This run uses the ASAP7 PDK with modified .lib files. The gates' delay, capacitance and power values were changed, so the results differ from those of the original ASAP7. The other PDK files (.lef, .gds, wire RC) are unchanged.

`src/rtl/mutative_predictor_pkg.sv`:
```
// Shared types for the mutative cache policy stage: predictor FSM states,
// epoch verdicts and the highest legal setup level.
package mutative_types;

    typedef enum logic [1:0] {
        P_COUNT,
        P_DECIDE,
        P_REQ,
        P_COOL
    } predictor_state_t;

    typedef enum logic [1:0] {
        V_NONE,
        V_RAISE,
        V_LOWER
    } verdict_t;

    localparam logic [1:0] SETUP_MAX = 2'd3;

endpackage

```
`src/rtl/mutative_sat_counter.sv`:
```
// Saturating up-counter with synchronous clear; clr together with inc
// restarts the count at 1 instead of 0.
module mutative_sat_counter #(
    parameter int WIDTH = 4,
    parameter int MAX   = 15
) (
    input  logic             clk,
    input  logic             rst,
    input  logic             inc,
    input  logic             clr,
    output logic [WIDTH-1:0] value
);

    always_ff @(posedge clk) begin
        if (rst) begin
            value <= '0;
        end else if (clr) begin
            value <= inc ? WIDTH'(1) : '0;
        end else if (inc && (value != WIDTH'(MAX))) begin
            value <= value + 1'b1;
        end
    end

endmodule

```
`src/rtl/mutative_predictor.sv`:
```
// Epoch-based miss monitor that asks the flush/setup controller to raise or
// lower the cache setup level through a valid/ready handshake.
module mutative_predictor
    import mutative_types::*;
#(
    parameter int EPOCH_LEN = 256,
    parameter int MISS_HI   = 64,
    parameter int MISS_LO   = 8,
    parameter int HYST      = 2,
    parameter int COOLDOWN  = 512
) (
    input  logic                         clk,
    input  logic                         rst,
    input  logic                         acc_valid,
    input  logic                         acc_hit,
    input  logic                         flush_stall,
    input  logic [1:0]                   setup,
    input  logic                         setup_ready,
    output logic                         setup_valid,
    output logic                         setup_update,
    output logic [$clog2(EPOCH_LEN):0]   epoch_misses
);

    localparam int CW     = $clog2(EPOCH_LEN) + 1;
    localparam int COOL_W = $clog2(COOLDOWN + 1);

    predictor_state_t    state, next_state;
    verdict_t            verdict, last_verdict;
    logic [CW-1:0]       acc_cnt, miss_cnt;
    logic [3:0]          streak, streak_next;
    logic [COOL_W-1:0]   cool_cnt;
    logic                count_en, epoch_close, deciding, handshake;
    logic                streak_restart, request;

    assign count_en    = acc_valid & ~flush_stall & (state == P_COUNT);
    assign epoch_close = count_en & (acc_cnt == CW'(EPOCH_LEN - 1));
    assign deciding    = (state == P_DECIDE);
    assign handshake   = (state == P_REQ) & setup_valid & setup_ready;

    mutative_sat_counter #(.WIDTH(CW), .MAX(EPOCH_LEN)) u_acc_cnt (
        .clk   (clk),
        .rst   (rst),
        .inc   (count_en),
        .clr   (deciding),
        .value (acc_cnt)
    );

    mutative_sat_counter #(.WIDTH(CW), .MAX(EPOCH_LEN)) u_miss_cnt (
        .clk   (clk),
        .rst   (rst),
        .inc   (count_en & ~acc_hit),
        .clr   (deciding),
        .value (miss_cnt)
    );

    // A repeated non-NONE verdict extends the streak; anything else restarts it.
    mutative_sat_counter #(.WIDTH(4), .MAX(15)) u_streak (
        .clk   (clk),
        .rst   (rst),
        .inc   (deciding & (verdict != V_NONE)),
        .clr   ((deciding & streak_restart) | handshake),
        .value (streak)
    );

    always_comb begin
        verdict = V_NONE;
        if ((miss_cnt >= CW'(MISS_HI)) && (setup != SETUP_MAX)) begin
            verdict = V_RAISE;
        end else if ((miss_cnt <= CW'(MISS_LO)) && (setup != 2'd0)) begin
            verdict = V_LOWER;
        end
    end

    // Hysteresis is judged on the streak value this decision will leave behind.
    always_comb begin
        streak_restart = (verdict == V_NONE) || (verdict != last_verdict);
        streak_next    = streak;
        if (streak_restart) begin
            streak_next = {3'b000, verdict != V_NONE};
        end else if (streak != 4'd15) begin
            streak_next = streak + 4'd1;
        end
        request = deciding && (streak_next >= 4'(HYST));
    end

    always_ff @(posedge clk) begin
        if (rst) begin
            state <= P_COUNT;
        end else begin
            state <= next_state;
        end
    end

    always_comb begin
        next_state = state;
        case (state)
            P_COUNT:  if (epoch_close) next_state = P_DECIDE;
            P_DECIDE: next_state = request ? P_REQ : P_COUNT;
            P_REQ:    if (handshake) next_state = P_COOL;
            P_COOL:   if (cool_cnt == '0) next_state = P_COUNT;
            default:  next_state = P_COUNT;
        endcase
    end

    always_ff @(posedge clk) begin
        if (rst) begin
            setup_valid  <= 1'b0;
            setup_update <= 1'b0;
            epoch_misses <= '0;
            last_verdict <= V_NONE;
            cool_cnt     <= '0;
        end else begin
            if (deciding) begin
                epoch_misses <= miss_cnt;
                last_verdict <= verdict;
            end
            if (request) begin
                setup_valid  <= 1'b1;
                setup_update <= (verdict == V_RAISE);
            end
            if (handshake) begin
                setup_valid <= 1'b0;
                cool_cnt    <= COOL_W'(COOLDOWN - 1);
            end else if ((state == P_COOL) && (cool_cnt != '0)) begin
                cool_cnt <= cool_cnt - 1'b1;
            end
        end
    end

endmodule
```
`config.mk`:
```
export PLATFORM = asap7
export DESIGN_NAME = mutative_predictor
export DESIGN_NICKNAME = d
export VERILOG_FILES = /design/src/rtl/mutative_predictor_pkg.sv /design/src/rtl/mutative_sat_counter.sv /design/src/rtl/mutative_predictor.sv
export SDC_FILE = /design/constraint.sdc
export NUM_CORES = 1
export LEC_CHECK = 0
export ABC_AREA = 1
export BUFFER_PORTS_ARGS = -buffer_cell BUFx2_ASAP7_75t_R
export CORE_MARGIN = 1
export CORE_UTILIZATION = 65
export CORNER = TC
export CTS_CLUSTER_SIZE = 12
export DETAILED_ROUTE_END_ITERATION = 12
export PLACE_DENSITY = 0.84
export RECOVER_POWER = 50
export SYNTH_ARGS = -nofsm -noshare
export SYNTH_HDL_FRONTEND = slang
export SYNTH_HIERARCHICAL = 1
export SYNTH_MINIMUM_KEEP_SIZE = 0
export SYNTH_SLANG_ARGS = --single-unit
export TC_NLDM_LIB_FILES = /design/modified/asap7sc7p5t_AO_RVT_TT_nldm_211120.lib /design/modified/asap7sc7p5t_INVBUF_RVT_TT_nldm_220122.lib /design/modified/asap7sc7p5t_OA_RVT_TT_nldm_211120.lib /design/modified/asap7sc7p5t_SIMPLE_RVT_TT_nldm_211120.lib /design/modified/asap7sc7p5t_SEQ_RVT_TT_nldm_220123.lib
export TNS_END_PERCENT = 30
```
`constraint.sdc`:
```
# times in ps, capacitances in fF
create_clock -name clk -period 530 [get_ports clk]
set_input_delay 53 -clock clk [delete_from_list [all_inputs] [get_ports clk]]
set_output_delay 53 -clock clk [all_outputs]
set_load 0.5 [all_outputs]
```
`asap7_excerpts/config.mk`:
```
# From asap7/config.mk (excerpt)
# A value set with ?= is a default, which the design's own settings replace.
export DONT_USE_CELLS          = *x1p*_ASAP7* *xp*_ASAP7*
export DONT_USE_CELLS          += SDF* ICG*
export MIN_ROUTING_LAYER       ?= M2
export MIN_CLK_ROUTING_LAYER   ?= M4
export MAX_ROUTING_LAYER       ?= M7
```
`asap7_excerpts/tech.lef`:
```
# From asap7/lef/asap7_tech_1x_201209.lef (excerpt)
LAYER M2
  TYPE ROUTING ;
  DIRECTION HORIZONTAL ;
  WIDTH 0.018 ;
  PITCH 0.045 0.036 ;
END M2
LAYER M3
  TYPE ROUTING ;
  DIRECTION VERTICAL ;
  PITCH 0.036 ;
  WIDTH 0.018 ;
END M3
LAYER M4
  TYPE ROUTING ;
  DIRECTION HORIZONTAL ;
  PITCH 0.048 ;
  WIDTH 0.024 ;
END M4
LAYER M5
  TYPE ROUTING ;
  DIRECTION VERTICAL ;
  PITCH 0.048 ;
  WIDTH 0.024 ;
END M5
LAYER M6
  TYPE ROUTING ;
  DIRECTION HORIZONTAL ;
  PITCH 0.064 ;
  WIDTH 0.032 ;
END M6
LAYER M7
  TYPE ROUTING ;
  DIRECTION VERTICAL ;
  PITCH 0.064 ;
  WIDTH 0.032 ;
  TYPE ROUTING ;
  DIRECTION VERTICAL ;
END M7
# From asap7/lef/asap7sc7p5t_28_R_1x_220121a.lef (excerpt)
SITE asap7sc7p5t
  CLASS CORE ;
  SIZE 0.054 BY 0.270 ;
END asap7sc7p5t
```
`asap7_excerpts/setRC.tcl`:
```
# From asap7/setRC.tcl (excerpt)
# Resistance in kohm and capacitance in fF, per um of wire. Final timing uses extracted values instead.
set_layer_rc -layer M2 -resistance 4.62311E-02 -capacitance 1.84542E-01
set_layer_rc -layer M3 -resistance 3.63251E-02 -capacitance 1.53955E-01
set_layer_rc -layer M4 -resistance 2.03083E-02 -capacitance 1.89434E-01
set_layer_rc -layer M5 -resistance 1.93005E-02 -capacitance 1.71593E-01
set_layer_rc -layer M6 -resistance 1.18619E-02 -capacitance 1.76146E-01
set_layer_rc -layer M7 -resistance 1.25311E-02 -capacitance 1.47030E-01
set_wire_rc -signal -resistance 3.23151E-02 -capacitance 1.73323E-01
set_wire_rc -clock -resistance 5.13971E-02 -capacitance 1.44549E-01
```
`asap7_excerpts/modified/cells.lib`:
```
/* modified .lib (not the original values) */
/* An excerpt, not the whole library; the values are the modified ones that the flow read. It holds,
   for a selection of cell families, the type with the most instances after synthesis (run 1). Some
   cells of the worst setup path after layout (run 1) are included. Delay tables are given for some
   arcs of that path, cut to the rows and columns near its slews and loads. Further tables are
   examples, with their first few index points only. All files have the units and conditions of the
   first. Everything else is left out. */
/* /design/modified/asap7sc7p5t_AO_RVT_TT_nldm_211120.lib (modified) */
library (asap7sc7p5t_AO_RVT_TT_nldm_211120) {
  delay_model : table_lookup;
  capacitive_load_unit (1,ff);
  leakage_power_unit : "1pW";
  time_unit : "1ps";
  voltage_unit : "1V";
  nom_voltage : 0.7;
  lu_table_template (delay_template_7x7_x1) {
    variable_1 : input_net_transition;
    variable_2 : total_output_net_capacitance;
  }
  cell (AO21x1_ASAP7_75t_R) {
    area : 0.08748;
    leakage_power () {
      value : 218.399;
    }
    pin (Y) {
      direction : output;
      function : "(A1 * A2) + (B)";
      max_capacitance : 46.08;
      timing () {
        related_pin : "A1";
        timing_sense : positive_unate;
        timing_type : combinational;
        cell_fall (delay_template_7x7_x1) {
          index_1 ("10, 20");
          index_2 ("0.72, 1.44");
          values ( \
            "19.6867, 22.5155", \
            "22.7174, 25.5352" \
          );
        }
      }
    }
    pin (A1) {
      direction : input;
      capacitance : 0.66167;
      rise_capacitance : 0.66167;
      fall_capacitance : 0.6515;
    }
    pin (A2) {
      direction : input;
      capacitance : 0.678324;
      rise_capacitance : 0.678324;
      fall_capacitance : 0.677836;
    }
    pin (B) {
      direction : input;
      capacitance : 0.679177;
      rise_capacitance : 0.671767;
      fall_capacitance : 0.679177;
    }
  }
}
/* /design/modified/asap7sc7p5t_INVBUF_RVT_TT_nldm_220122.lib (modified) */
library (asap7sc7p5t_INVBUF_RVT_TT_nldm_211120) {
  lu_table_template (delay_template_7x7_x1) {
    variable_1 : input_net_transition;
    variable_2 : total_output_net_capacitance;
  }
  power_lut_template (power_template_7x7_x1) {
    variable_1 : input_transition_time;
    variable_2 : total_output_net_capacitance;
  }
  cell (BUFx2_ASAP7_75t_R) {
    area : 0.0729;
    leakage_power () {
      value : 148.704;
    }
    pin (Y) {
      direction : output;
      function : "A";
      max_capacitance : 92.16;
      timing () {
        related_pin : "A";
        timing_sense : positive_unate;
        timing_type : combinational;
        cell_rise (delay_template_7x7_x1) {
          index_1 ("5, 10");
          index_2 ("1.44, 2.88, 5.76");
          values ( \
            "12.1688, 14.5512, 18.8445", \
            "13.4461, 15.7785, 20.1504" \
          );
        }
      }
    }
    pin (A) {
      direction : input;
      capacitance : 0.603735;
      rise_capacitance : 0.603735;
      fall_capacitance : 0.60368;
    }
  }
  cell (INVx1_ASAP7_75t_R) {
    area : 0.04374;
    leakage_power () {
      value : 75.2034;
    }
    pin (Y) {
      direction : output;
      function : "!A";
      max_capacitance : 46.08;
      timing () {
        related_pin : "A";
        timing_sense : negative_unate;
        timing_type : combinational;
        cell_fall (delay_template_7x7_x1) {
          index_1 ("10, 20, 40, 80, 160");
          index_2 ("0.72, 1.44, 2.88, 5.76, 11.52");
          values ( \
            "4.78207, 6.29895, 9.19882, 14.9725, 26.5118", \
            "6.26578, 8.29207, 11.4091, 17.1721, 28.7674", \
            "8.22678, 11.05, 15.2416, 21.7304, 33.2661", \
            "10.7617, 14.7051, 20.5819, 29.2283, 42.1824", \
            "13.9615, 19.3681, 27.5066, 39.5115, 57.1201" \
          );
        }
      }
      internal_power () {
        related_pin : "A";
        rise_power (power_template_7x7_x1) {
          index_1 ("5, 10, 20");
          index_2 ("0.72, 1.44");
          values ( \
            "0.125223, 0.1285", \
            "0.119724, 0.122815", \
            "0.117796, 0.11975" \
          );
        }
      }
    }
    pin (A) {
      direction : input;
      capacitance : 0.557935;
      rise_capacitance : 0.557935;
      fall_capacitance : 0.557682;
    }
  }
}
/* /design/modified/asap7sc7p5t_OA_RVT_TT_nldm_211120.lib (modified) */
library (asap7sc7p5t_OA_RVT_TT_nldm_211120) {
  lu_table_template (delay_template_7x7_x1) {
    variable_1 : input_net_transition;
    variable_2 : total_output_net_capacitance;
  }
  power_lut_template (power_template_7x7_x1) {
    variable_1 : input_transition_time;
    variable_2 : total_output_net_capacitance;
  }
  cell (OAI21x1_ASAP7_75t_R) {
    area : 0.11664;
    leakage_power () {
      value : 226.938;
    }
    pin (Y) {
      direction : output;
      function : "(!A1 * !A2) + (!B)";
      max_capacitance : 46.08;
      timing () {
        related_pin : "A1";
        timing_sense : negative_unate;
        timing_type : combinational;
        cell_rise (delay_template_7x7_x1) {
          index_1 ("5, 10");
          index_2 ("0.72, 1.44, 2.88");
          values ( \
            "6.81886, 8.69972, 12.4326", \
            "7.82008, 9.71982, 13.4762" \
          );
        }
      }
      internal_power () {
        related_pin : "B";
        when : "(!A1 * A2)";
        rise_power (power_template_7x7_x1) {
          index_1 ("5, 10");
          index_2 ("0.72, 1.44, 2.88");
          values ( \
            "0.472622, 0.477699, 0.485855", \
            "0.458856, 0.468049, 0.471391" \
          );
        }
      }
    }
    pin (A1) {
      direction : input;
      capacitance : 0.934416;
      rise_capacitance : 0.934416;
      fall_capacitance : 0.921522;
    }
    pin (A2) {
      direction : input;
      capacitance : 0.800097;
      rise_capacitance : 0.800097;
      fall_capacitance : 0.800034;
    }
    pin (B) {
      direction : input;
      capacitance : 1.05058;
      rise_capacitance : 1.04878;
      fall_capacitance : 1.05058;
    }
  }
}
/* /design/modified/asap7sc7p5t_SIMPLE_RVT_TT_nldm_211120.lib (modified) */
library (asap7sc7p5t_SIMPLE_RVT_TT_nldm_211120) {
  lu_table_template (delay_template_7x7_x1) {
    variable_1 : input_net_transition;
    variable_2 : total_output_net_capacitance;
  }
  cell (AND3x1_ASAP7_75t_R) {
    area : 0.08748;
    leakage_power () {
      value : 94.7144;
    }
    pin (Y) {
      direction : output;
      function : "(A * B * C)";
      max_capacitance : 46.08;
      timing () {
        related_pin : "A";
        timing_sense : positive_unate;
        timing_type : combinational;
        cell_rise (delay_template_7x7_x1) {
          index_1 ("5, 10, 20");
          index_2 ("0.72, 1.44, 2.88");
          values ( \
            "19.2748, 22.6033, 28.2957", \
            "20.4151, 23.7853, 29.4122", \
            "22.9373, 26.2105, 31.893" \
          );
        }
      }
    }
    pin (A) {
      direction : input;
      capacitance : 0.642833;
      rise_capacitance : 0.642121;
      fall_capacitance : 0.642833;
    }
    pin (B) {
      direction : input;
      capacitance : 0.602786;
      rise_capacitance : 0.602786;
      fall_capacitance : 0.5898;
    }
    pin (C) {
      direction : input;
      capacitance : 0.601996;
      rise_capacitance : 0.601996;
      fall_capacitance : 0.587812;
    }
  }
  cell (NAND2x1_ASAP7_75t_R) {
    area : 0.08748;
    leakage_power () {
      value : 138.678;
    }
    pin (Y) {
      direction : output;
      function : "(!A) + (!B)";
      max_capacitance : 46.08;
      timing () {
        related_pin : "A";
        timing_sense : negative_unate;
        timing_type : combinational;
        cell_rise (delay_template_7x7_x1) {
          index_1 ("5, 10, 20");
          index_2 ("0.72, 1.44");
          values ( \
            "7.99037, 10.2728", \
            "9.31123, 11.6686", \
            "12.128, 14.441" \
          );
        }
      }
    }
    pin (A) {
      direction : input;
      capacitance : 0.891165;
      rise_capacitance : 0.891165;
      fall_capacitance : 0.858574;
    }
    pin (B) {
      direction : input;
      capacitance : 0.891298;
      rise_capacitance : 0.889959;
      fall_capacitance : 0.891298;
    }
  }
  cell (NOR2x1_ASAP7_75t_R) {
    area : 0.08748;
    leakage_power () {
      value : 82.8834;
    }
    pin (Y) {
      direction : output;
      function : "(!A * !B)";
      max_capacitance : 46.08;
      timing () {
        related_pin : "B";
        timing_sense : negative_unate;
        timing_type : combinational;
        cell_rise (delay_template_7x7_x1) {
          index_1 ("10, 20, 40, 80");
          index_2 ("11.52, 23.04, 46.08");
          values ( \
            "48.411, 90.0245, 173.352", \
            "51.4008, 92.894, 176.177", \
            "57.5464, 99.0738, 182.253", \
            "70.2542, 112.037, 194.29" \
          );
        }
      }
    }
    pin (A) {
      direction : input;
      capacitance : 0.961306;
      rise_capacitance : 0.925193;
      fall_capacitance : 0.961306;
    }
    pin (B) {
      direction : input;
      capacitance : 0.976493;
      rise_capacitance : 0.976493;
      fall_capacitance : 0.974122;
    }
  }
  cell (OR3x1_ASAP7_75t_R) {
    area : 0.08748;
    leakage_power () {
      value : 169.913;
    }
    pin (Y) {
      direction : output;
      function : "(A) + (B) + (C)";
      max_capacitance : 46.08;
    }
    pin (A) {
      direction : input;
      capacitance : 0.479122;
      rise_capacitance : 0.479122;
      fall_capacitance : 0.477424;
    }
    pin (B) {
      direction : input;
      capacitance : 0.44798;
      rise_capacitance : 0.438812;
      fall_capacitance : 0.44798;
    }
    pin (C) {
      direction : input;
      capacitance : 0.448212;
      rise_capacitance : 0.438188;
      fall_capacitance : 0.448212;
    }
  }
  cell (OR4x1_ASAP7_75t_R) {
    area : 0.10206;
    pin (Y) {
      direction : output;
      function : "(A) + (B) + (C) + (D)";
      max_capacitance : 46.08;
      timing () {
        related_pin : "A";
        timing_sense : positive_unate;
        timing_type : combinational;
        cell_fall (delay_template_7x7_x1) {
          index_1 ("5, 10, 20");
          index_2 ("1.44, 2.88");
          values ( \
            "23.2972, 27.5733", \
            "23.7992, 28.0961", \
            "25.3196, 29.5995" \
          );
        }
      }
    }
    pin (A) {
      direction : input;
      capacitance : 0.482902;
      rise_capacitance : 0.482902;
      fall_capacitance : 0.479923;
    }
    pin (B) {
      direction : input;
      capacitance : 0.447003;
      rise_capacitance : 0.43827;
      fall_capacitance : 0.447003;
    }
    pin (C) {
      direction : input;
      capacitance : 0.443699;
      rise_capacitance : 0.434993;
      fall_capacitance : 0.443699;
    }
    pin (D) {
      direction : input;
      capacitance : 0.459458;
      rise_capacitance : 0.449382;
      fall_capacitance : 0.459458;
    }
  }
  cell (XOR2x2_ASAP7_75t_R) {
    area : 0.16038;
    leakage_power () {
      value : 303.905;
    }
    pin (Y) {
      direction : output;
      function : "(A * !B) + (!A * B)";
      max_capacitance : 92.16;
      timing () {
        related_pin : "A";
        timing_sense : positive_unate;
        timing_type : combinational;
        when : "!B";
        cell_rise (delay_template_7x7_x1) {
          index_1 ("5, 10, 20");
          index_2 ("1.44, 2.88");
          values ( \
            "17.022, 19.9089", \
            "17.9134, 20.7983", \
            "19.5663, 22.4377" \
          );
        }
      }
    }
    pin (A) {
      direction : input;
      capacitance : 1.02213;
      rise_capacitance : 0.931453;
      fall_capacitance : 1.02213;
    }
    pin (B) {
      direction : input;
      capacitance : 1.07895;
      rise_capacitance : 1.07895;
      fall_capacitance : 1.07041;
    }
  }
}
/* /design/modified/asap7sc7p5t_SEQ_RVT_TT_nldm_220123.lib (modified) */
library (asap7sc7p5t_SEQ_RVT_TT_nldm_220123) {
  lu_table_template (delay_template_7x7) {
    variable_1 : input_net_transition;
    variable_2 : total_output_net_capacitance;
  }
  power_lut_template (passive_power_template_7x1) {
    variable_1 : input_transition_time;
  }
  cell (DFFHQNx1_ASAP7_75t_R) {
    area : 0.2916;
    leakage_power () {
      value : 356.092;
    }
    pin (QN) {
      direction : output;
      function : "IQN";
      max_capacitance : 46.08;
      timing () {
        related_pin : "CLK";
        timing_sense : non_unate;
        timing_type : rising_edge;
        cell_rise (delay_template_7x7) {
          index_1 ("10, 20, 40");
          index_2 ("1.44, 2.88, 5.76");
          values ( \
            "26.21, 30.0996, 36.6195", \
            "27.8072, 31.6964, 38.2168", \
            "30.4547, 34.3467, 40.865" \
          );
        }
      }
    }
    pin (CLK) {
      direction : input;
      capacitance : 0.493725;
      rise_capacitance : 0.493446;
      fall_capacitance : 0.493725;
      internal_power () {
        when : "(!D * !QN)";
        fall_power (passive_power_template_7x1) {
          index_1 ("5, 10");
          values ( \
            "0.734511, 0.730118" \
          );
        }
      }
    }
    pin (D) {
      direction : input;
      capacitance : 0.581175;
      rise_capacitance : 0.581175;
      fall_capacitance : 0.577934;
    }
    ff (IQN,IQNN) {
      clocked_on : "CLK";
      next_state : "!D";
    }
  }
}
```
The following results are with the modified .lib, not the original.
Cells and area after synthesis (run 1), for the excerpt's cell types
Instances and area: INVx1 (number 102, area of all instances 4.461 sq um); OAI21x1 (number 56, area of all instances 6.532 sq um); DFFHQNx1 (number 47, area of all instances 13.705 sq um); NAND2x1 (number 31, area of all instances 2.712 sq um); OR3x1 (number 29, area of all instances 2.537 sq um); NOR2x1 (number 18, area of all instances 1.575 sq um); AO21x1 (number 15, area of all instances 1.312 sq um); BUFx2 (number 14, area of all instances 1.021 sq um); OR4x1 (number 6, area of all instances 0.612 sq um); XOR2x2 (number 5, area of all instances 0.802 sq um); AND3x1 (number 3, area of all instances 0.262 sq um); types not in the excerpt (15) (number 88, area of all instances 9.025 sq um); all cells (number 414, area of all instances 44.556 sq um).

Slew, load and delay along the final worst setup path (run 1)
Extracted parasitics: loads include the wires, and delays are computed at the effective capacitance, not at the whole load.

Path kind: register to register. Launch clock arrival: 39.1 ps.

Arcs: DFFHQNx1 (timing arc CLK to QN, transitions rise to rise, wire delay to the input 0.0 ps, input slew 31.8 ps, fanout 6, load capacitance 4.92 fF, cell delay 37.7 ps, output arrival 76.8 ps); INVx1 (timing arc A to Y, transitions rise to fall, wire delay to the input 0.4 ps, input slew 27.6 ps, fanout 11, load capacitance 7.02 fF, cell delay 20.9 ps, output arrival 98.2 ps); NOR2x1 (timing arc B to Y, transitions fall to rise, wire delay to the input 0.8 ps, input slew 33.7 ps, fanout 17, load capacitance 13.36 fF, cell delay 61.3 ps, output arrival 160.3 ps); INVx1 (timing arc A to Y, transitions rise to fall, wire delay to the input 2.5 ps, input slew 116.8 ps, fanout 3, load capacitance 2.75 fF, cell delay 23.1 ps, output arrival 185.8 ps); NOR2x1 (timing arc A to Y, transitions fall to rise, wire delay to the input 0.1 ps, input slew 27.2 ps, fanout 2, load capacitance 1.52 fF, cell delay 17.1 ps, output arrival 203.1 ps); AO21x1 (timing arc B to Y, transitions rise to rise, wire delay to the input 0.1 ps, input slew 18.5 ps, fanout 2, load capacitance 1.79 fF, cell delay 20.9 ps, output arrival 224.1 ps); INVx1 (timing arc A to Y, transitions rise to fall, wire delay to the input 0.2 ps, input slew 20.4 ps, fanout 2, load capacitance 1.43 fF, cell delay 8.3 ps, output arrival 232.5 ps); OR4x1 (timing arc A to Y, transitions fall to fall, wire delay to the input 0.1 ps, input slew 9.1 ps, fanout 2, load capacitance 1.52 fF, cell delay 23.9 ps, output arrival 256.5 ps); AO21x1 (timing arc A1 to Y, transitions fall to fall, wire delay to the input 0.1 ps, input slew 12.9 ps, fanout 1, load capacitance 1.20 fF, cell delay 22.4 ps, output arrival 279.0 ps); INVx2 (timing arc A to Y, transitions fall to rise, wire delay to the input 0.1 ps, input slew 12.2 ps, fanout 1, load capacitance 0.64 fF, cell delay 4.4 ps, output arrival 283.6 ps).

Arrival time: 283.6 ps. Required time: 566.3 ps. Slack: 282.7 ps.

The following results are with the modified .lib, not the original.
==> results.json, run 1 <==
{
  "outcome": "completed",
  "post-route-period-util_pct": 46.7,
  "seqPwrFrac_pct": 61.3,
  "cp.arrival_ps": 284,
  "drc": 0,
  "critPathCaptureType": "flop",
  "switching_share_pct": 26.0,
  "area_growth_pct": 4.65,
  "ys_seq_area_share_pct": 30.8,
  "grt_pass1_wl_um": 1130,
  "critPathLaunchType": "flop",
  "combPwrFrac_pct": 16.4,
  "worst_pin_slew_ps": 118,
  "wl_per_cell_um": 1.30,
  "drtIter0Drc": 51,
  "rows": 30,
  "yosysWarnings": 35,
  "synth_seq_cells": 47,
  "die_x_um": 10.3,
  "place_area_sq_um": 46.2,
  "cts_resized": 0,
  "postCtsSetupBuffers": 0,
  "grt_overflow": 0,
  "synth_cells": 414,
  "clock_power_share_pct": 22.3,
  "worst_path_max_delay_cell": "NOR2x1",
  "routed_wl_um": 630,
  "initial_core_util_pct": 67.0,
  "ios": 19,
  "drv_slew": 0,
  "path_class": "flop to flop",
  "max_slew_margin_pct": 63.0,
  "dieHeight_um": 10.3,
  "crit_path_frequent_cell": "INVx1",
  "clock_latency_ps": 41,
  "syn_nets": 422,
  "cp_top_family": "simple AND/OR/NAND/NOR gates",
  "crit_chain": "INVx1 > NOR2x1 > INVx1 > NOR2x1 > AO21x1 > INVx1 > OR4x1 > AO21x1 > INVx2",
  "power.leakage_uw": 0.0663,
  "syn_area_sq_um": 44.6,
  "num_vias": 2872,
  "drt-m2-wl_um": 252,
  "max_cap_violations": 0,
  "internal_power_uw": 174,
  "final-setup-viol-count": 0,
  "port-buffer-count": 18,
  "hold_path.class": "flop to flop",
  "synth_area_per_cell_sq_um": 0.108,
  "cp.required_ps": 566,
  "cts_buffers": 5,
  "grt_pass1_vias": 2798,
  "hpwl_um": 499,
  "cts_max_path_buffers": 2,
  "finalNetCount": 430,
  "wl_m4_um": 32,
  "worst_clock_skew_ps": 4.75,
  "cts_tree": "built",
  "dr.pass1.iters": 3,
  "place_congestion": 0.553,
  "ant_nets": 0,
  "holdBufCountCts": 0,
  "cts_sinks": 47,
  "rsz0062_at_grt": "no",
  "routed-wl-m3_um": 336,
  "drive_above_1_share_pct": 24.3,
  "p_sw_uw": 61.3,
  "core_area_sq_um": 66.5,
  "dieArea_sq_um": 106,
  "cts-root-buf": "BUFx2",
  "finish.instance_area_sq_um": 46.6,
  "grt_max_degree": 24,
  "clkTransAtPathRegs_ps": 32,
  "hold_viol": 0,
  "p_per_area_nw_per_um2": 5060,
  "routed_via_density": 5.95,
  "insertedDiodeCount": 0,
  "critPathMaxFanout": 17,
  "fmax_ghz": 4.04,
  "slowest_delay_ps": 61,
  "cts_htree_levels": 2,
  "fin_crit_ps": 247,
  "tns_ps": 0,
  "peakVddDrop_v": 0.00179,
  "path_buf_inv": 4,
  "synth.distinct_cells": 26,
  "track_usage_pct": 7.71
}
[registers in the layout, summed over array words and instances (netlist names), 2 cells and up]
signal / cells
cool_cnt: 10
epoch_misses: 9
last_verdict: 2
state: 2
u_acc_cnt/value: 9
u_miss_cnt/value: 9
u_streak/value: 4
[cell families after synthesis]
| logic type | after synthesis | synth area share (%) |
|---|---|---|
| AND/OR/NAND/NOR | 117 | 26.3 |
| XOR/XNOR | 6 | 2.16 |
| buffers and inverters | 154 | 18.3 |
| flip-flops | 47 | 30.8 |
| AO/OA/AOI/OAI | 90 | 22.4 |
[area by class of cell]
cell class	instances	area (sq um)
Tap cell	60	1.75
Timing Repair Buffer	18	1.31
Clock buffer	5	0.365
Multi-Input combinational cell	213	22.6
Sequential cell	47	13.7
Inverter	137	6.69
Fill cell	367	19.9
Clock inverter	3	0.219
[layer usage]
metal	global-route usage, %	part of all wire (%)	vias to the layer above
M7	0	0	-
M6	0	0	0
M5	1.64	1.4	0
M4	1.98	5.1	13
M3	16.7	53	88
M2	16.7	40	1514
M1	-	-	1257
[power groups by stage]
stage | Combinational, uW | Clock [uW] | Sequential (uW)
floorplan | 36.4 | 0 | 150
global placement | 38.3 | 0 | 151
detailed placement | 38.7 | 0 | 151
CTS | 38.9 | 53.4 | 145
global route | 40.9 | 55.7 | 145
finish | 38.7 | 52.6 | 145
[placed cells by master (no fill, tap or decap), types with 2 or more instances in the layout]
master / count
DFFHQNx1: 47
INVx3: 8
NAND2x2: 2
INVx1: 102
AND3x1: 3
OA211x2: 9
NAND3x1: 9
OR2x2: 6
INVx4: 2
XOR2x2: 5
OR2x4: 2
AO21x1: 15
BUFx2: 23
OR3x1: 29
NAND2x1: 33
OAI22x1: 2
INVx2: 27
OR4x1: 6
OA21x2: 8
OAI21x1: 56
NOR2x2: 8
NOR2x1: 18
[cell usage after synthesis]
master | number | share of area (%)
XNOR2x2 | 1 | 0.36
INVx3 | 5 | 0.82
INVx1 | 102 | 10
AND2x2 | 1 | 0.20
OR2x2 | 6 | 1.2
OA21x2 | 8 | 1.8
OAI22x1 | 2 | 0.65
NAND2x1 | 31 | 6.1
AO21x1 | 15 | 2.9
OAI21x1 | 56 | 15
OA211x2 | 9 | 2.4
BUFx2 | 14 | 2.3
INVx4 | 2 | 0.39
INVx6 | 1 | 0.26
NOR2x2 | 8 | 2.6
AND3x1 | 3 | 0.59
NOR2x1 | 18 | 3.5
OR3x1 | 29 | 5.7
NAND2x2 | 4 | 1.3
OR2x4 | 2 | 0.52
OR4x1 | 6 | 1.4
DFFHQNx1 | 47 | 31
NAND3x1 | 9 | 3.2
INVx2 | 27 | 3.5
BUFx6f | 3 | 0.98
XOR2x2 | 5 | 1.8
[path summary, 6_finish.rpt]
check,from,endpoint,slack (ps),cells after the start
max reg2reg,state[1],u_streak/value[3],283,9
min,cool_cnt[8],cool_cnt[8],33,3
max,state[1],u_streak/value[3],283,9
min reg2reg,cool_cnt[8],cool_cnt[8],33,3
[stage by stage]
step	hold WS, ps	std cells	util (%)	power (uW)	worst slack (ps)
floorplan	31.9	414	-	186	349
global placement	33.1	475	69.4	189	292
detailed placement	33.7	475	69.4	189	288
CTS	32.8	483	70.3	237	284
global route	34.8	483	70.1	241	274
finish	32.8	483	70.1	236	283
[worst min-delay path: cells and delay by family (launching register included)]
kind / cells / cell delay, ps
DFF: 1 / 25
buffers and inverters: 2 / 10
AOI/OAI and AO/OA: 1 / 7
Note: power is estimated with default switching activity, not from simulation.
==> inputs of run 2 (changes only) <==
CORE_UTILIZATION = 61   (was 65)
PLACE_DENSITY = 0.8   (was 0.84)
clock period = 229 ps   (was 530 ps; I/O delays follow)
The following results are with the modified .lib, not the original.
==> run 2 against run 1 <==
Count of clock-buffer cells in the layout is the same. Worst setup slack lost 260 ps. Hold slack lost 27 ps. Cell count grew 0.83%. Critical path type unchanged. Largest power group unchanged.
==> results.json, run 2 (same netlist as run 1, synthesis figures left out) <==
{
  "outcome": "completed",
  "ios": 19,
  "cp_top_family": "buffers and inverters",
  "cts_tree": "built",
  "worst_pin_slew_ps": 82.3,
  "wl_per_cell_um": 1.33,
  "post-route-period-util_pct": 90.0,
  "worst_path_max_delay_cell": "DFFHQNx1",
  "routed_wl_um": 647,
  "grt_pass1_vias": 2818,
  "finalNetCount": 432,
  "clock_latency_ps": 41,
  "multi_input_area_sq_um": 22.6,
  "cts_buffers": 5,
  "cp.required_ps": 264,
  "max_cap_violations": 0,
  "cts_htree_levels": 2,
  "drc": 0,
  "hold_viol": 0,
  "power_uw": 548,
  "largest_reg_flops": 10,
  "grt_pass1_wl_um": 1150,
  "hpwl_um": 514,
  "cts_resized": 0,
  "postCtsSetupBuffers": 0,
  "core_area_sq_um": 71.0,
  "seq_area_sq_um": 13.7,
  "slowest_delay_ps": 37,
  "place_congestion": 0.550,
  "critPathLaunchType": "flop",
  "peakVddDrop_v": 0.00360,
  "power.leakage_uw": 0.0667,
  "die_x_um": 10.5,
  "drive_above_1_share_pct": 24.7,
  "seqPwrFrac_pct": 61.2,
  "p_per_area_nw_per_um2": 11700,
  "internal_power_uw": 404,
  "dp.cells": 479,
  "grt.busiest_layer": "M2",
  "clock_power_share_pct": 22.4,
  "tns_ps": 0,
  "fin_crit_ps": 206,
  "clkTransAtPathRegs_ps": 34,
  "nFillCells": 397,
  "combPwrFrac_pct": 16.4,
  "p_sw_uw": 144,
  "grt_overflow": 0,
  "crit_path_frequent_cell": "INVx1",
  "track_usage_pct": 7.64,
  "area_growth_pct": 5.27,
  "dieHeight_um": 10.5,
  "path_buf_inv": 4,
  "path_class": "flop to flop",
  "critPathCaptureType": "flop",
  "routed_via_density": 5.95,
  "num_vias": 2897,
  "grt_max_degree": 17,
  "initial_core_util_pct": 62.8,
  "cts-root-buf": "BUFx2",
  "final_cell_mix": "INVx1 (103), OAI21x1 (56), DFFHQNx1 (47), NAND2x1 (32), OR3x1 (29)",
  "dr.pass1.iters": 2,
  "grtUsagem4_pct": 1.83,
  "cts_max_path_buffers": 2,
  "cts_sinks": 47,
  "switching_share_pct": 26.3,
  "grt_use_m2_pct": 16.8,
  "crit_chain": "INVx1 > NOR2x1 > BUFx2 > NOR2x2 > INVx1 > AO21x1 > AO21x1 > INVx1",
  "max_slew_margin_pct": 74.3,
  "drv_slew": 0,
  "top_register": "cool_cnt",
  "final_common_cell": "INVx1",
  "ant_nets": 0,
  "insertedDiodeCount": 0,
  "hold_path.class": "input port to flop",
  "whs_ps": 5.57,
  "fmax_ghz": 4.85,
  "dieArea_sq_um": 111,
  "m3_usage_pct": 16.5,
  "rows": 31,
  "drtIter0Drc": 56,
  "cp.arrival_ps": 241,
  "fin_cells": 487,
  "worst_clock_skew_ps": 4.95,
  "port-buffer-count": 18,
  "final-setup-viol-count": 0,
  "critPathMaxFanout": 16,
  "rsz0062_at_grt": "no",
  "holdBufCountCts": 0
}
run 2: changes by cell type in the layout (fill, tap and decap cells not counted):
cell     delta
INVx3       -3
INVx1       +1
NAND2x2     +1
BUFx3       +1
BUFx2       +1
NAND2x1     -1
INVx4       +2
run 2: per-stage QoR:
step                utilization (%)  worst slack [ps]  area [sq um]
finish                         66.1              22.9          46.9
global route                   66.1              13.7          46.9
CTS                            66.2              33.3          47.0
detailed placement             65.4              37.5          46.4
global placement               65.4              41.4          46.4
floorplan                         -              54.1          44.6
run 2: worst register-to-register path: stages (launching register included):
cell      delay (ps)
DFFHQNx1          37
INVx1             25
NOR2x1            19
BUFx2             31
NOR2x2            32
INVx1             12
AO21x1            21
AO21x1            20
INVx1              5
run 2: routing by layer:
layer  part of all wire [%]  wire (um)
M7                        0          0
M5                      1.5         10
M6                        0          0
M4                      5.7         37
M2                       40        261
M3                       52        338
run 2: worst paths after layout:
check	to	slack [ps]	depth (start not counted)	start
min	u_acc_cnt/value[0]	6	4	rst
min reg2reg	cool_cnt[8]	32	3	cool_cnt[8]
max reg2reg	u_acc_cnt/value[1]	23	8	state[1]
max	u_acc_cnt/value[1]	23	8	state[1]
run 2: cell type report:
cell class	instances	area share [%]
Timing Repair Buffer	20	3.14
Inverter	137	14.3
Tap cell	62	3.85
Clock buffer	5	0.777
Multi-Input combinational cell	213	48.3
Sequential cell	47	29.2
Clock inverter	3	0.466
run 2: power groups by stage:
stage | logic (uW) | clock network [uW] | registers, uW
after floorplan | 84.1 | 0 | 347
after global placement | 89.5 | 0 | 349
after detailed placement | 90.3 | 0 | 349
after CTS | 90.6 | 125 | 335
after global routing | 95.1 | 130 | 335
final | 89.9 | 123 | 335
==> inputs of run 3 (changes only) <==
CORE_UTILIZATION = 40   (was 61)
PLACE_DENSITY = 0.56   (was 0.8)
REMOVE_ABC_BUFFERS = 1   (was default)
The following results are with the modified .lib, not the original.
==> run 3 against run 2 <==
Largest power group unchanged. Final area increased by 1.3%. Combinational power about the same. Fmax increased by 0.42%. Clock power increased by 18%. Cell count increased by 3.1%. Sequential share of layout area decreased by 0.37 points. Power increased by 4.0%. Die area increased by 42%. Hold slack improved by 8.3 ps. Via count decreased by 4.9%. Highest routed layer unchanged. Sequential power about the same. First-iteration DRC count decreased by 54%.
==> results.json, run 3 (same netlist as run 1, synthesis figures left out) <==
{
  "outcome": "completed",
  "final_cell_mix": "INVx1 (102), OAI21x1 (56), DFFHQNx1 (47), NAND2x1 (32), OR3x1 (29)",
  "p_per_area_nw_per_um2": 12000,
  "clock_latency_ps": 44,
  "crit_chain": "INVx1 > NOR2x1 > BUFx2 > NOR2x2 > INVx1 > AO21x1 > AO21x1 > INVx1",
  "cp.required_ps": 266,
  "area_growth_pct": 6.61,
  "clkTransAtPathRegs_ps": 33,
  "fmax_ghz": 4.87,
  "cts_buffers": 5,
  "ios": 19,
  "dr.pass1.iters": 2,
  "wl_per_cell_um": 1.34,
  "grt_overflow": 0,
  "cts_tree": "built",
  "post-route-period-util_pct": 89.6,
  "place_congestion": 0.514,
  "finish.instance_area_sq_um": 47.5,
  "hold_path.class": "input port to flop",
  "finalNetCount": 433,
  "cts-root-buf": "BUFx2",
  "cts_htree_levels": 2,
  "rsz0062_at_grt": "no",
  "hold_start": "rst",
  "initial_core_util_pct": 41.5,
  "crit_path_frequent_cell": "INVx1",
  "cp_top_family": "buffers and inverters",
  "dieArea_sq_um": 158,
  "num_vias": 2756,
  "rows": 38,
  "hold_viol": 0,
  "drv_slew": 0,
  "postCtsSetupBuffers": 0,
  "critPathLaunchType": "flop",
  "cts_max_path_buffers": 2,
  "path_buf_inv": 4,
  "slowest_delay_ps": 37,
  "final-setup-viol-count": 0,
  "routed_wl_um": 672,
  "grt_pass1_vias": 2737,
  "drc": 0,
  "track_usage_pct": 5.66,
  "largest_reg_flops": 10,
  "startpoint": "state[1]",
  "routed_via_density": 5.49,
  "worstHoldPathCells": 5,
  "top_register": "cool_cnt",
  "place_area_sq_um": 46.8,
  "drive_above_1_share_pct": 25.1,
  "tns_ps": 0,
  "wl_m4_um": 26,
  "reg2regPathDepth": 8,
  "drt-m2-wl_um": 306,
  "hpwl_um": 526,
  "critPathMaxFanout": 16,
  "cp.depth": 8,
  "grt_pass1_wl_um": 1180,
  "top_layer": "M5",
  "die_x_um": 12.6,
  "drtIter0Drc": 26,
  "worst_pin_slew_ps": 124,
  "dieHeight_um": 12.6,
  "worst_path_max_delay_cell": "DFFHQNx1",
  "core_area_sq_um": 107,
  "port-buffer-count": 18,
  "grt_max_degree": 24,
  "cp.arrival_ps": 242,
  "path_class": "flop to flop",
  "power.leakage_uw": 0.0671,
  "final_common_cell": "INVx1",
  "insertedDiodeCount": 0,
  "ant_nets": 0,
  "fin_crit_ps": 205,
  "cts_sinks": 47,
  "max_cap_violations": 0,
  "peakVddDrop_v": 0.00623,
  "critPathCaptureType": "flop",
  "routed-wl-m3_um": 323,
  "r2r_start": "state[1]",
  "max_slew_margin_pct": 61.1,
  "worst_clock_skew_ps": 5.29
}
-- run 3: changes by cell type in the layout (fill, tap and decap cells not counted) --
cell,change
INVx3,+1
INVx4,-1
BUFx8,+1
INVx1,-1
BUFx2,+1
-- run 3: layout make-up --
class | count | area [sq um]
Timing Repair Buffer | 21 | 1.55
Fill cell | 587 | 60.0
Inverter | 137 | 6.69
Sequential cell | 47 | 13.7
Clock inverter | 2 | 0.160
Multi-Input combinational cell | 213 | 22.6
Tap cell | 76 | 2.22
Clock buffer | 6 | 0.539
-- run 3: metal layers --
layer,up-vias,GRT usage [%]
M6,0,0
M5,0,1.91
M7,-,0
M1,1263,-
M2,1423,12.7
M4,14,2.22
M3,56,10.9
-- run 3: worst paths after layout --
path                               to  slack [ps]
setup / recovery   u_acc_cnt/value[1]          24
hold reg to reg           cool_cnt[8]          33
hold / removal    u_miss_cnt/value[0]          14
setup reg to reg   u_acc_cnt/value[1]          24
-- run 3: tightest hold or removal path: stages --
cell	delay, ps
BUFx2	10
BUFx2	20
INVx1	7
OAI21x1	4
INVx2	3
-- run 3: what timing repair did --
| action | CTS | global route |
|---|---|---|
| gates resized for setup | 0 | 0 |
| endpoints found under the hold margin | 0 | 1 |
| hold buffers | 0 | 1 |
-- run 3: per-stage QoR --
step | setup WS [ps] | cells | power, uW | utilization (%) | hold WS, ps
2_1_floorplan | 5.92 | 397 | 422 | - | 26.4
3_3_place_gp | 38.4 | 493 | 439 | 43.5 | 33.0
3_5_place_dp | 36.1 | 493 | 439 | 43.5 | 34.0
5_1_grt | 13.8 | 502 | 587 | 44.2 | 10.4
4_1_cts | 30.9 | 501 | 575 | 44.2 | 0.552
6_report | 23.8 | 502 | 570 | 44.2 | 13.9
-- run 3: where the power goes --
group	switching, uW	total (uW)	leakage, uW	internal [uW]
clock	87.9	145	0.000895	57.2
sequential	8.42	335	0.0160	326
combinational	50.0	89.9	0.0502	39.9
total	146	570	0.0671	423
